**config.mk**
```make
export PLATFORM = ihp-sg13g2
export DESIGN_NAME = int_issue_queue_mp
export DESIGN_NICKNAME = d
export VERILOG_FILES = /design/src/rtl/int_issue_queue_mp_pkg.sv /design/src/rtl/int_issue_queue_mp_wakeup_cmp.sv /design/src/rtl/int_issue_queue_mp.sv
export SDC_FILE = /design/constraint.sdc
export NUM_CORES = 1
export LEC_CHECK = 0
export BUFFER_PORTS_ARGS = -buffer_cell sg13g2_buf_2
export CORE_MARGIN = 20
export CORE_UTILIZATION = 55
export DETAILED_ROUTE_END_ITERATION = 10
export HOLD_SLACK_MARGIN = 0.1
export PLACE_DENSITY_LB_ADDON = 0.25
export RECOVER_POWER = 100
export SYNTH_ARGS = -nofsm -noshare
export SYNTH_HDL_FRONTEND = slang
export SYNTH_SLANG_ARGS = --single-unit
```
**constraint.sdc**
```tcl
create_clock -name clk -period 1.75 [get_ports clk]
set_input_delay 0.35 -clock clk [delete_from_list [all_inputs] [get_ports clk]]
set_output_delay 0.35 -clock clk [all_outputs]
set_load 0.01 [all_outputs]
```
**src/rtl/int_issue_queue_mp_pkg.sv**
```systemverilog
// -----------------------------------------------------------------------------
// int_issue_queue_mp_pkg
//   Shared definitions for the integer issue queue.
//   - Default width/size constants used as parameter defaults by the top.
//   - col_sel_e: per-index collapse mux selector.
//   The entry record itself (iiq_entry_t) is declared inside the top module,
//   because its field widths follow the module's TAG_W / PAYLOAD_W parameters.
// -----------------------------------------------------------------------------
package int_issue_queue_mp_pkg;

    localparam int IIQ_DEPTH_DEF     = 8;
    localparam int IIQ_TAG_W_DEF     = 6;
    localparam int IIQ_PAYLOAD_W_DEF = 64;
    localparam int IIQ_NUM_WB_DEF    = 2;

    // What each queue slot loads on the next edge.
    typedef enum logic [1:0] {
        COL_HOLD  = 2'd0,   // keep own (woken) contents
        COL_SHIFT = 2'd1,   // take slot index+1 (collapse after issue)
        COL_DISP  = 2'd2    // take the incoming dispatch entry
    } col_sel_e;

endpackage

```
**src/rtl/int_issue_queue_mp_wakeup_cmp.sv**
```systemverilog
// -----------------------------------------------------------------------------
// iiq_wakeup_cmp
//   Compares one source tag against every writeback broadcast port and ORs the
//   hits.
//   Ports:
//     src_tag  in  TAG_W         tag being waited on
//     wb_valid in  NUM_WB        broadcast valid per port
//     wb_tag   in  NUM_WB*TAG_W  packed broadcast tags, port i at [i*TAG_W +: TAG_W]
//     match    out 1             some valid port carries src_tag
// -----------------------------------------------------------------------------
module iiq_wakeup_cmp #(
    parameter int TAG_W  = 6,
    parameter int NUM_WB = 2
) (
    input  logic [TAG_W-1:0]        src_tag,
    input  logic [NUM_WB-1:0]       wb_valid,
    input  logic [NUM_WB*TAG_W-1:0] wb_tag,
    output logic                    match
);

    always_comb begin
        match = 1'b0;
        for (int i = 0; i < NUM_WB; i++) begin
            if (wb_valid[i] && (wb_tag[i*TAG_W +: TAG_W] == src_tag)) match = 1'b1;
        end
    end

endmodule

```
**src/rtl/int_issue_queue_mp.sv**
```systemverilog
// -----------------------------------------------------------------------------
// int_issue_queue_mp
//   Age-ordered collapsing integer issue queue. Slot 0 is the oldest; valid
//   slots are contiguous in [0, occupancy-1]. Each cycle the lowest ready slot
//   is presented to execute; on issue the slots above it shift down one.
//   Source readiness is woken by NUM_WB tag broadcasts, including a bypass for
//   the entry being dispatched in the same cycle.
//   Ports:
//     clk, rst_aL               clock, synchronous active-low reset
//     flush                     drop all entries (beats dispatch/issue)
//     dispatch_*                dispatch valid/ready handshake + entry fields
//     wb_valid, wb_tag          wakeup broadcasts
//     issue_valid/issue_ready   issue handshake
//     issue_dst_tag/payload     presented entry (don't-care when !issue_valid)
//     occupancy                 number of valid entries
// -----------------------------------------------------------------------------
module int_issue_queue_mp
    import int_issue_queue_mp_pkg::*;
#(
    parameter int DEPTH     = IIQ_DEPTH_DEF,
    parameter int TAG_W     = IIQ_TAG_W_DEF,
    parameter int PAYLOAD_W = IIQ_PAYLOAD_W_DEF,
    parameter int NUM_WB    = IIQ_NUM_WB_DEF,
    parameter int CNT_W     = $clog2(DEPTH+1)
) (
    input  logic                    clk,
    input  logic                    rst_aL,
    input  logic                    flush,
    input  logic                    dispatch_valid,
    output logic                    dispatch_ready,
    input  logic [TAG_W-1:0]        dispatch_src1_tag,
    input  logic [TAG_W-1:0]        dispatch_src2_tag,
    input  logic [TAG_W-1:0]        dispatch_dst_tag,
    input  logic                    dispatch_src1_rdy,
    input  logic                    dispatch_src2_rdy,
    input  logic [PAYLOAD_W-1:0]    dispatch_payload,
    input  logic [NUM_WB-1:0]       wb_valid,
    input  logic [NUM_WB*TAG_W-1:0] wb_tag,
    output logic                    issue_valid,
    input  logic                    issue_ready,
    output logic [TAG_W-1:0]        issue_dst_tag,
    output logic [PAYLOAD_W-1:0]    issue_payload,
    output logic [CNT_W-1:0]        occupancy
);

    localparam int IDX_W = $clog2(DEPTH);

    typedef struct packed {
        logic                 valid;
        logic                 src1_rdy;
        logic [TAG_W-1:0]     src1_tag;
        logic                 src2_rdy;
        logic [TAG_W-1:0]     src2_tag;
        logic [TAG_W-1:0]     dst_tag;
        logic [PAYLOAD_W-1:0] payload;
    } iiq_entry_t;

    iiq_entry_t       q     [DEPTH];  // registered slots
    iiq_entry_t       q_wk  [DEPTH];  // slots with this cycle's wakeups applied
    iiq_entry_t       q_up  [DEPTH];  // q_wk shifted down by one (collapse source)
    iiq_entry_t       q_nxt [DEPTH];
    col_sel_e         col_sel [DEPTH];
    iiq_entry_t       disp_e;

    logic [CNT_W-1:0] occ_q;
    logic [DEPTH-1:0] wk1, wk2, rdy;
    logic             disp_wk1, disp_wk2;
    logic [IDX_W-1:0] sel_idx;
    logic [CNT_W-1:0] wr_idx;
    logic             issue_fire, dispatch_fire;

    // ---------------- wakeup comparators ----------------
    for (genvar g = 0; g < DEPTH; g++) begin : g_wk
        iiq_wakeup_cmp #(.TAG_W(TAG_W), .NUM_WB(NUM_WB)) u_wk1 (
            .src_tag (q[g].src1_tag),
            .wb_valid(wb_valid),
            .wb_tag  (wb_tag),
            .match   (wk1[g])
        );
        iiq_wakeup_cmp #(.TAG_W(TAG_W), .NUM_WB(NUM_WB)) u_wk2 (
            .src_tag (q[g].src2_tag),
            .wb_valid(wb_valid),
            .wb_tag  (wb_tag),
            .match   (wk2[g])
        );
    end

    // Same-cycle bypass for the entry being dispatched.
    iiq_wakeup_cmp #(.TAG_W(TAG_W), .NUM_WB(NUM_WB)) u_disp_wk1 (
        .src_tag (dispatch_src1_tag),
        .wb_valid(wb_valid),
        .wb_tag  (wb_tag),
        .match   (disp_wk1)
    );
    iiq_wakeup_cmp #(.TAG_W(TAG_W), .NUM_WB(NUM_WB)) u_disp_wk2 (
        .src_tag (dispatch_src2_tag),
        .wb_valid(wb_valid),
        .wb_tag  (wb_tag),
        .match   (disp_wk2)
    );

    // ---------------- select (registered state only) ----------------
    always_comb begin
        sel_idx = '0;
        for (int i = 0; i < DEPTH; i++) rdy[i] = q[i].valid & q[i].src1_rdy & q[i].src2_rdy;
        // Walk from the top so the lowest ready index wins.
        for (int i = DEPTH-1; i >= 0; i--) begin
            if (rdy[i]) sel_idx = IDX_W'(i);
        end
    end

    assign issue_valid    = |rdy;
    assign issue_dst_tag  = q[sel_idx].dst_tag;
    assign issue_payload  = q[sel_idx].payload;
    // No credit for a same-cycle issue: keeps issue_ready off the dispatch path.
    assign dispatch_ready = (occ_q < CNT_W'(DEPTH));
    assign occupancy      = occ_q;

    assign issue_fire    = issue_valid & issue_ready;
    assign dispatch_fire = dispatch_valid & dispatch_ready;
    assign wr_idx        = occ_q - CNT_W'(issue_fire);

    always_comb begin
        disp_e          = '0;
        disp_e.valid    = 1'b1;
        disp_e.src1_rdy = dispatch_src1_rdy | disp_wk1;
        disp_e.src1_tag = dispatch_src1_tag;
        disp_e.src2_rdy = dispatch_src2_rdy | disp_wk2;
        disp_e.src2_tag = dispatch_src2_tag;
        disp_e.dst_tag  = dispatch_dst_tag;
        disp_e.payload  = dispatch_payload;
    end

    // ---------------- wakeup + collapse ----------------
    always_comb begin
        for (int i = 0; i < DEPTH; i++) begin
            q_wk[i]          = q[i];
            q_wk[i].src1_rdy = q[i].src1_rdy | wk1[i];
            q_wk[i].src2_rdy = q[i].src2_rdy | wk2[i];
        end
        // Wakeup is taken at the old index, so a shifting entry carries it along.
        for (int i = 0; i < DEPTH-1; i++) q_up[i] = q_wk[i+1];
        q_up[DEPTH-1] = '0;

        for (int i = 0; i < DEPTH; i++) begin
            col_sel[i] = COL_HOLD;
            if (issue_fire && (IDX_W'(i) >= sel_idx)) col_sel[i] = COL_SHIFT;
            // Dispatch lands at occupancy - issue_fire, i.e. just past the
            // collapsed tail; it overrides the (invalid) shifted-in slot there.
            if (dispatch_fire && (wr_idx == CNT_W'(i))) col_sel[i] = COL_DISP;

            case (col_sel[i])
                COL_SHIFT: q_nxt[i] = q_up[i];
                COL_DISP:  q_nxt[i] = disp_e;
                default:   q_nxt[i] = q_wk[i];
            endcase
        end
    end

    // ---------------- state ----------------
    // Reset and flush are identical: drop everything, ignore same-cycle fires.
    always_ff @(posedge clk) begin
        if (!rst_aL || flush) begin
            for (int i = 0; i < DEPTH; i++) q[i].valid <= 1'b0;
            occ_q <= '0;
        end else begin
            for (int i = 0; i < DEPTH; i++) q[i] <= q_nxt[i];
            occ_q <= occ_q + CNT_W'(dispatch_fire) - CNT_W'(issue_fire);
        end
    end

endmodule

```
==> out/results.txt, run 1 <==
part of the total power dissipated in the clock network - 0.328
ordered cell list for the critical path - nand3_1 > buf_2 > a221oi_1 > buf_4 > buf_16 > buf_16 > mux4_1 > mux2_1 > buf_2
fraction of layout instances using a drive strength above 1 - 0.168
max-capacitance violation count - 0
Fin. Hold Viols - 0
wire length on Metal3 - 82,900 um
final standard cell area without fillers - 90,600 um^2
largest net degree at the start of global routing - 17
total length of routed wires - 184,000 um
number of nets in the final layout - 5,367
max-fanout violation count - 1
final cycle utilization of the critical path - 1.27
vias post-DR - 34,300
Clock Sink Count - 684
per-instance average area after synthesis - 17.5 um^2
post-detailed-route count of antenna-violating nets - 0
combinational group share of total power - 0.107
first-pass GRT wire length - 267,000 um
area of the core - 125,000 um^2
clock tree buffer depth - 3
Int Pwr - 35.2 mW
data required time at the worst endpoint - 1400 ps
setup-violating endpoint count in the final report - 736
number of global-route vias before repair - 33,800
count of hold-fix buffers inserted at cts - 0
area overhead of the layout relative to synthesis - 29.8%
area leader, netlist - sg13g2_dfrbpq_1
Ports - 179
power density over the cells - 482 nW/um^2
endpoint type of the worst setup path - output port
Die Width - 396 um
violated checks - fanout limit, setup timing
warnings from Yosys - 1
top cell types by occurrence after synthesis - sg13g2_dfrbpq_1 (684), sg13g2_nand2_1 (530), sg13g2_inv_1 (418)
switching power as a share of total power - 0.193
maximum clock rate - 449 MHz
wire length on Metal2 - 89,800 um
largest cells by area after synthesis - sg13g2_dfrbpq_1 (48%), sg13g2_mux4_1 (7.6%), sg13g2_a221oi_1 (6.9%), sg13g2_nand2_1 (5.5%), sg13g2_mux2_1 (4.1%)
unrepaired setup endpoints after global routing - yes
1st-iter DRT viols - 2,469
overall fraction of global-route tracks in use - 0.146
Setup Crit Path Kind - reg -> out
detail-routed net length per standard cell - 34.9 um
total power - 43.6 mW
clk slew on worst S/H paths - 30 ps
cell count after synthesis - 3,981
weighted congestion at the end of routability-driven global placement - 0.514
Min Clock Period, post-route - 2230 ps
dominant cell by count in the synthesized netlist - sg13g2_dfrbpq_1
final-report max-slew violation count - 0
average vias per placed instance - 6.50
post-route DRC violation count - 0
Yosys reg bits - 684
Setup Skew - 10.8 ps
placed wire-length estimate - 137,000 um
register area - 33,500 um^2
clock latency at the later pin of the worst-skew pair - 360 ps
die height - 396 um
post-synth design cell area - 69,800 um^2
diode insertion count for antenna repair - 0
quantity of I/O buffers inserted on ports - 178
count of inserted tapcells - 0
actual transition at the worst max-transition pin - 363 ps
die area - 157,000 um^2
CP max FO - 8
dominant synthesized flop cell - sg13g2_dfrbpq_1
path category of the worst min-delay check - in -> reg
number of H-tree branching levels - 4
relative contribution of sequential cells to total power - 0.565
library cells used by synthesis - 35
CTS tree - done
worst-case headroom to the max-slew limit - 0.855
Final WS setup - -475 ps
run status - complete, but fails checks
fillcell total - 5,252
setup TNS after final layout - -155,530 ps
length of routed Metal4 wiring - 10,900 um
Pleak - 2960 nW
number of antenna violations at the first check in global routing - 0
switching pwr - 8.41 mW
Pre-Repair DR Iteration Count - 5
Placed Area - 81,600 um^2
sequential share of the synthesized area - 0.480
Worst Path Arrival - 1880 ps
effective utilization at floorplan - 0.558
Multi-input gate area - 29,500 um^2
number of buffers inserted during clock tree synthesis - 103
critical path's largest stage delay - 210 ps
Max rail drop VDD - 11.7 mV
cell at the root of the clock tree - sg13g2_buf_16
critical path launch point type - register
area share of the largest cell type after synthesis - 0.480
master of the slowest instance on the critical path - sg13g2_buf_4
Rows - 93
GR Overflow Total - 0
==> critical path: cells and delay by family (launching register included) <==
| family | cells | cell delay (ps) |
|---|---|---|
| simple gates | 1 | 180 |
| compound gates | 1 | 200 |
| flops | 1 | 190 |
| mux | 2 | 300 |
| buf+inv | 5 | 650 |
==> worst paths after layout <==
path | from | to | slack [ps] | cells past startpoint
max reg2reg | q[0][83] | q[6][32] | -380 | 14
min reg2reg | q[6][58] | q[6][58] | 290 | 2
min | dispatch_payload[10] | q[7][10] | 210 | 3
max | q[0][83] | issue_payload[0] | -480 | 9
==> through the flow <==
step	instances	utilization	hold slack, ps	worst slack (ps)
floorplan	4664	-	271	7.56
global placement	5067	0.652	281	-607
detailed placement	5073	0.653	286	-575
CTS	5221	0.707	128	-471
global route	5273	0.724	135	-590
finish	5273	0.724	213	-475
==> power by group through the flow <==
| stage | clock [mW] | sequential, mW | combinational [mW] |
|---|---|---|---|
| 3_3_place_gp | 0 | 24.7 | 4.29 |
| 2_1_floorplan | 0 | 24.2 | 3.27 |
| 5_1_grt | 14.8 | 24.8 | 5.10 |
| 4_1_cts | 14.2 | 24.6 | 4.53 |
| 3_5_place_dp | 0 | 24.7 | 4.43 |
| 6_report | 14.3 | 24.7 | 4.68 |
==> layout make-up <==
class	instances	area share
Sequential cell	684	0.370
Multi-Input combinational cell	2387	0.326
Timing Repair Buffer	986	0.167
Clock buffer	113	0.0566
Tie cell	684	0.0548
Inverter	418	0.0251
Clock inverter	1	0.000120
==> cell usage in the layout, fill, tap and decap left out, types with 42 or more instances in the layout <==
cell and n:
sg13g2_a221oi_1 332, sg13g2_nand4_1 42, sg13g2_a22oi_1 261, sg13g2_tiehi 684
sg13g2_buf_1 291, sg13g2_xor2_1 108, sg13g2_mux2_1 148, sg13g2_mux4_1 140
sg13g2_buf_16 202, sg13g2_nor2_1 329, sg13g2_inv_1 417, sg13g2_nand2_1 527
sg13g2_buf_8 213, sg13g2_o21ai_1 110, sg13g2_xnor2_1 114, sg13g2_dfrbpq_1 672
sg13g2_buf_4 75, sg13g2_nor2b_1 87, sg13g2_buf_2 318
==> cells by family after synthesis <==
kind of cell / share of synthesized area
other: 0.000104
AO/OA/AOI/OAI: 0.127
buffers and inverters: 0.0999
XOR/XNOR: 0.0462
flip-flops: 0.480
multiplexers: 0.118
AND/OR/NAND/NOR: 0.129
==> repair_timing <==
action,CTS,global route
setup buffers,34,60
pin swaps,21,75
resized for setup,128,196
setup endpoints to repair,553,742
==> state kept, by name, summed over array words and instances (netlist names) <==
register and cells:
q 680, occupancy 4
==> per-layer routing <==
| metal | vias to the layer above | global-route usage | part of all wire |
|---|---|---|---|
| Metal5 | - | 0 | 0.00088 |
| Metal4 | 33 | 0.00380 | 0.059 |
| Metal3 | 1609 | 0.240 | 0.45 |
| Metal2 | 16300 | 0.352 | 0.49 |
| Metal1 | 16400 | - | - |
(Power assumes the default switching activity.)
==> inputs of run 2 (changes only) <==
SYNTH_HIERARCHICAL = 1   (was default)
==> out/results.txt, run 2 <==
Final WS setup - -538 ps (-62.9 ps)
fraction of layout instances using a drive strength above 1 - 0.164 (-0.00401)
top routing layer in use - Metal5
clock latency at the later pin of the worst-skew pair - 350 ps (about the same)
most flop-heavy register - q
power density over the cells - 534 nW/um^2 (+11%)
Max rail drop VDD - 19.8 mV (+69%)
wire length on Metal2 - 92,300 um (+2.8%)
master of the slowest instance on the critical path - sg13g2_dfrbpq_2
post-route DRC violation count - 0 (unchanged)
count of inserted tapcells - 0 (unchanged)
number of buffers inserted during clock tree synthesis - 103 (unchanged)
Worst Path Arrival - 1940 ps (+60 ps)
total power - 50.7 mW (+16%)
Placed Area - 84,100 um^2 (+3.1%)
first-pass GRT wire length - 277,000 um (+3.5%)
Ports - 179 (unchanged)
ordered cell list for the critical path - and3_1 > o21ai_1 > a221oi_1 > buf_2 > buf_8 > buf_16 > buf_1 > mux2_1 > a22oi_1 > o21ai_1 > buf_2
final-report max-slew violation count - 0 (unchanged)
max-capacitance violation count - 0 (unchanged)
overall fraction of global-route tracks in use - 0.144 (-0.00187)
average vias per placed instance - 6.45 (-0.85%)
placed wire-length estimate - 141,000 um (+2.9%)
sum of buffers and inverters on the critical path - 5 (unchanged)
Pleak - 3110 nW (+5.1%)
area leader, netlist - sg13g2_dfrbpq_1
library cells used by synthesis - 38 (+8.6%)
Pre-Repair DR Iteration Count - 6 (+1)
clock tree buffer depth - 3 (unchanged)
setup slack at placement - -210 ps (+365 ps)
length of routed Metal4 wiring - 15,600 um (+43%)
cell at the root of the clock tree - sg13g2_buf_16
CP max FO - 7 (-1)
warnings from Yosys - 21 (+20)
violated checks - fanout limit, setup timing
most frequent cells in the layout - sg13g2_tiehi (684), sg13g2_dfrbpq_1 (681), sg13g2_a22oi_1 (570)
Yosys reg bits - 684 (unchanged)
dominant synthesized flop cell - sg13g2_dfrbpq_1
path category of the worst min-delay check - in -> reg
run status - complete, but fails checks
die height - 403 um (+1.8%)
1st-iter DRT viols - 3,308 (+34%)
worst-case headroom to the max-slew limit - 0.867 (+0.0115)
area share of the largest cell type after synthesis - 0.462 (-0.0186)
detail-routed net length per standard cell - 32.8 um (-6.0%)
post-detailed-route count of antenna-violating nets - 0 (unchanged)
setup TNS after final layout - -162,770 ps (-7250 ps)
Non-Filler Instances - 5,879 (+11%)
area of the core - 130,000 um^2 (+4.2%)
Rows - 95 (+2.2%)
data required time at the worst endpoint - 1400 ps (about the same)
final standard cell area without fillers - 94,900 um^2 (+4.7%)
vias post-DR - 37,900 (+11%)
unrepaired setup endpoints after global routing - yes
max-fanout violation count - 1 (unchanged)
number of H-tree branching levels - 4 (unchanged)
final cycle utilization of the critical path - 1.31 (+0.0359)
largest delay contributor family on the critical path - compound AO/OA/AOI/OAI gates
die area - 163,000 um^2 (+3.6%)
CTS tree - done
sequential share of the synthesized area - 0.462 (-0.0186)
GR Overflow Total - 0 (unchanged)
endpoint type of the worst setup path - output port
Setup Crit Path Kind - reg -> out
Clock Sink Count - 684 (unchanged)
per-instance average area after synthesis - 16.0 um^2 (-8.9%)
most common library cell in the layout ignoring fill and taps - sg13g2_tiehi
Min Clock Period, post-route - 2290 ps (+62.9 ps)
cell count after synthesis - 4,548 (+14%)
effective utilization at floorplan - 0.557 (-0.000946)
total length of routed wires - 193,000 um (+4.8%)
actual transition at the worst max-transition pin - 335 ps (-28.7 ps)
minimum hold slack - 230 ps (+17.6 ps)
clk slew on worst S/H paths - 20 ps (about the same)
number of global-route vias before repair - 36,300 (+7.3%)
number of nets in the final layout - 5,973 (+11%)
Setup Skew - 10.8 ps (-0.0346 ps)
maximum clock rate - 437 MHz (-2.7%)
setup-violating endpoint count in the final report - 742 (+0.82%)
number of antenna violations at the first check in global routing - 0 (unchanged)
Fin. Hold Viols - 0 (unchanged)
largest cells by area after synthesis - sg13g2_dfrbpq_1 (46%), sg13g2_a22oi_1 (8.5%), sg13g2_mux2_1 (7.1%), sg13g2_o21ai_1 (5.4%), sg13g2_nand2_1 (5.1%)
post-synth design cell area - 72,600 um^2 (+4.0%)
diode insertion count for antenna repair - 0 (unchanged)
dominant cell by count in the synthesized netlist - sg13g2_dfrbpq_1
largest net degree at the start of global routing - 17 (unchanged)
Die Width - 403 um (+1.8%)
area overhead of the layout relative to synthesis - 30.6%
quantity of I/O buffers inserted on ports - 178 (unchanged)
final core area utilization - 0.728 (+0.00362)
top cell types by occurrence after synthesis - sg13g2_dfrbpq_1 (684), sg13g2_a22oi_1 (570), sg13g2_nand2_1 (514)
number of placed instances, taps included - 5,665 (+12%)
wire length on Metal3 - 83,900 um (+1.2%)
weighted congestion at the end of routability-driven global placement - 0.508 (-1.2%)
critical path launch point type - register
critical path's largest stage delay - 190 ps (-20 ps)
flip-flop count of the largest register after layout - 680 (unchanged)
-- run 2: cell types whose count changed after synthesis, sizes merged, moves of 11 or more --
cell	before	now
o21ai	110	434
a221oi	332	11
a22oi	261	570
or2	4	276
a21oi	18	263
inv	418	265
mux4	140	1
mux2	159	286
nor2	360	268
nor2b	87	4
and2	7	89
buf	491	529
nand2	531	515
or3	13	2
-- run 2: kinds of logic after synthesis --
| family | after synthesis | synth area share |
|---|---|---|
| other | 1 | 0.000100 |
| buffers and inverters | 794 | 0.104 |
| XOR/XNOR | 220 | 0.0440 |
| multiplexers | 287 | 0.0720 |
| AO/OA/AOI/OAI | 1283 | 0.176 |
| flip-flops | 684 | 0.462 |
| AND/OR/NAND/NOR | 1279 | 0.143 |
-- run 2: power by group --
part	total [mW]	switching, mW	internal (mW)
registers	29.0	2.29	26.7
clock network	14.3	4.93	9.37
logic	7.39	3.75	3.64
total	50.7	11.0	39.7
-- run 2: area by class of cell --
| cell class | instances | area, um^2 |
|---|---|---|
| multi-input combinational | 3069 | 32000 |
| fill | 5489 | 35400 |
| clock inverter | 1 | 10.9 |
| timing repair buffer | 1063 | 17800 |
| tie | 684 | 4960 |
| inverter | 265 | 1440 |
| clock buffer | 113 | 5130 |
| sequential | 684 | 33500 |
-- run 2: worst min-delay path, cell delays in order --
cell	delay [ps]
sg13g2_buf_2	80
sg13g2_a22oi_1	80
sg13g2_inv_1	30
-- run 2: path summary, 6_finish.rpt --
path | end | cells after the start | from | slack [ps]
setup / recovery | issue_payload[9] | 11 | q[6][76] | -540
hold / removal | q[7][59] | 3 | dispatch_payload[59] | 230
setup reg to reg | q[0][48] | 18 | q[6][84] | -380
hold reg to reg | q[0][59] | 2 | q[0][59] | 280
-- run 2: timing repair --
| item | CTS | global route |
|---|---|---|
| setup buffers | 58 | 64 |
| pin swaps | 172 | 161 |
| hold buffers | 0 | 0 |
| setup endpoints to repair | 538 | 740 |
| resized for setup | 266 | 238 |
| hold endpoints to repair | 0 | 0 |
-- run 2: layer usage --
layer,up-vias,GRT usage
Metal5,-,0.00176
Metal2,17700,0.347
Metal4,42,0.00898
Metal3,2080,0.232
Metal1,18100,-
==> inputs of run 3 (changes only) <==
BUFFER_PORTS_ARGS = default   (was -buffer_cell sg13g2_buf_2)
DONT_BUFFER_PORTS = 1   (was default)
==> out/results.txt, run 3 (synthesized netlist as in run 2, its figures left out) <==
die height - 403 um (unchanged)
path category of the worst min-delay check - in -> reg
data required time at the worst endpoint - 1400 ps (about the same)
quantity of I/O buffers inserted on ports - 0 (-100%)
Final WS setup - -457 ps (+81.1 ps)
Min Clock Period, post-route - 2210 ps (-81.1 ps)
CP max FO - 7 (unchanged)
setup TNS after final layout - -96,770 ps (+66,000 ps)
diode insertion count for antenna repair - 0 (unchanged)
most frequent cells in the layout - sg13g2_dfrbpq_1 (684), sg13g2_tiehi (684), sg13g2_a22oi_1 (570)
area of the core - 130,000 um^2 (unchanged)
area overhead of the layout relative to synthesis - 24.5%
clock latency at the later pin of the worst-skew pair - 350 ps (about the same)
detail-routed net length per standard cell - 32.0 um (-2.5%)
Rows - 95 (unchanged)
final-report max-slew violation count - 0 (unchanged)
length of routed Metal4 wiring - 11,200 um (-28%)
clk slew on worst S/H paths - 30 ps (about the same)
wire length on Metal3 - 81,900 um (-2.4%)
first-pass GRT wire length - 269,000 um (-2.7%)
final core area utilization - 0.694 (-0.0342)
die area - 163,000 um^2 (unchanged)
total length of routed wires - 181,000 um (-6.1%)
clock tree buffer depth - 3 (unchanged)
CTS tree - done
overall fraction of global-route tracks in use - 0.140 (-0.00437)
capturing instance or port of the critical path - issue_payload[45]
weighted congestion at the end of routability-driven global placement - 0.500 (-1.5%)
number of global-route vias before repair - 35,500 (-2.1%)
endpoint type of the worst setup path - output port
unrepaired setup endpoints after global routing - yes
1st-iter DRT viols - 2,887 (-13%)
Pleak - 3240 nW (+4.1%)
effective utilization at floorplan - 0.557 (unchanged)
fraction of layout instances using a drive strength above 1 - 0.128 (-0.0356)
total power - 49.9 mW (-1.6%)
vias post-DR - 36,000 (-5.0%)
final cycle utilization of the critical path - 1.26 (-0.0463)
Crit. Startpoint - q[2][84]
average vias per placed instance - 6.36 (-1.3%)
largest net degree at the start of global routing - 19 (+2)
Fin. Hold Viols - 0 (unchanged)
maximum clock rate - 453 MHz (+3.7%)
Ports - 179 (unchanged)
actual transition at the worst max-transition pin - 310 ps (-24.1 ps)
reg-to-reg setup timing slack - -250 ps (+130 ps)
Clock Sink Count - 684 (unchanged)
worst-case headroom to the max-slew limit - 0.876 (+0.00959)
number of cells traversed by the worst register-to-register path - 17 (-1)
setup-violating endpoint count in the final report - 680 (-8.4%)
run status - complete, but fails checks
cell at the root of the clock tree - sg13g2_buf_16
number of buffers inserted during clock tree synthesis - 103 (unchanged)
most flop-heavy register - q
number of antenna violations at the first check in global routing - 0 (unchanged)
number of H-tree branching levels - 4 (unchanged)
Die Width - 403 um (unchanged)
post-route DRC violation count - 0 (unchanged)
wire length on Metal2 - 87,700 um (-5.0%)
flip-flop count of the largest register after layout - 680 (unchanged)
Worst Path Arrival - 1860 ps (-80 ps)
top routing layer in use - Metal5
count of inserted tapcells - 0 (unchanged)
number of nets in the final layout - 5,756 (-3.6%)
post-detailed-route count of antenna-violating nets - 0 (unchanged)
GR Overflow Total - 0 (unchanged)
Pre-Repair DR Iteration Count - 5 (-1)
power density over the cells - 552 nW/um^2 (+3.3%)
Setup Skew - 7.59 ps (-3.21 ps)
Max rail drop VDD - 16.4 mV (-17%)
max-capacitance violation count - 0 (unchanged)
worst r2r src - q[3][84]
violated checks - fanout limit, setup timing
critical path launch point type - register
placed wire-length estimate - 134,000 um (-4.6%)
Setup Crit Path Kind - reg -> out
max-fanout violation count - 1 (unchanged)
Critical R2R Capture - q[6][13]
## run 3: stage by stage
step	instances	area (um^2)	setup slack [ps]	hold WS [ps]
floorplan	5231	77600	-20.3	261
global placement	5400	80800	-221	269
detailed placement	5400	80800	-219	275
CTS	5646	89500	-519	103
global route	5662	90400	-642	108
finish	5662	90400	-457	161
## run 3: power by group
part,internal [mW],switching [mW]
combinational,3.35,3.40
clock,9.37,4.90
sequential,26.7,2.16
## run 3: timing repair
action / in CTS / in global routing
setup buffers: 51 / 21
hold buffers: 81 / 0
endpoints found under the hold margin: 80 / 0
resized for setup: 230 / 95
pin swaps: 185 / 105
endpoints found under the setup margin: 554 / 674
## run 3: final cells by class
| type | count | area, um^2 |
|---|---|---|
| tie cells | 684 | 4960 |
| clock inverters | 1 | 10.9 |
| flip-flops and latches | 684 | 33500 |
| repair buffers | 846 | 13300 |
| inverters | 265 | 1440 |
| clock buffers | 113 | 5130 |
| multi-input cells | 3069 | 32100 |
| fillers | 5962 | 39900 |
## run 3: worst min-delay path by stage
stage / end / slack, ps / from / cells after the start
2_1_floorplan: q[0][0] / 260 / q[0][0] / 2
5_1_grt: q[7][43] / 110 / dispatch_payload[43] / 2
4_1_cts: q[7][3] / 100 / dispatch_payload[3] / 2
6_report: q[7][3] / 160 / dispatch_payload[3] / 2
3_5_place_dp: q[0][42] / 280 / q[0][42] / 2
3_3_place_gp: q[0][44] / 270 / q[0][44] / 2
## run 3: critical path: stages (launching register included)
cell             delay (ps)
sg13g2_dfrbpq_1         180
sg13g2_nand3_1          140
sg13g2_buf_2            130
sg13g2_a221oi_1         200
sg13g2_buf_8            170
sg13g2_buf_16            90
sg13g2_buf_4            110
sg13g2_mux2_1           170
sg13g2_a22oi_1          120
sg13g2_o21ai_1          200
## run 3: metal layers
layer   up-vias  track usage
Metal1    17600            -
Metal2    16800        0.333
Metal3     1587        0.232
Metal4       25      0.00496
Metal5        -            0
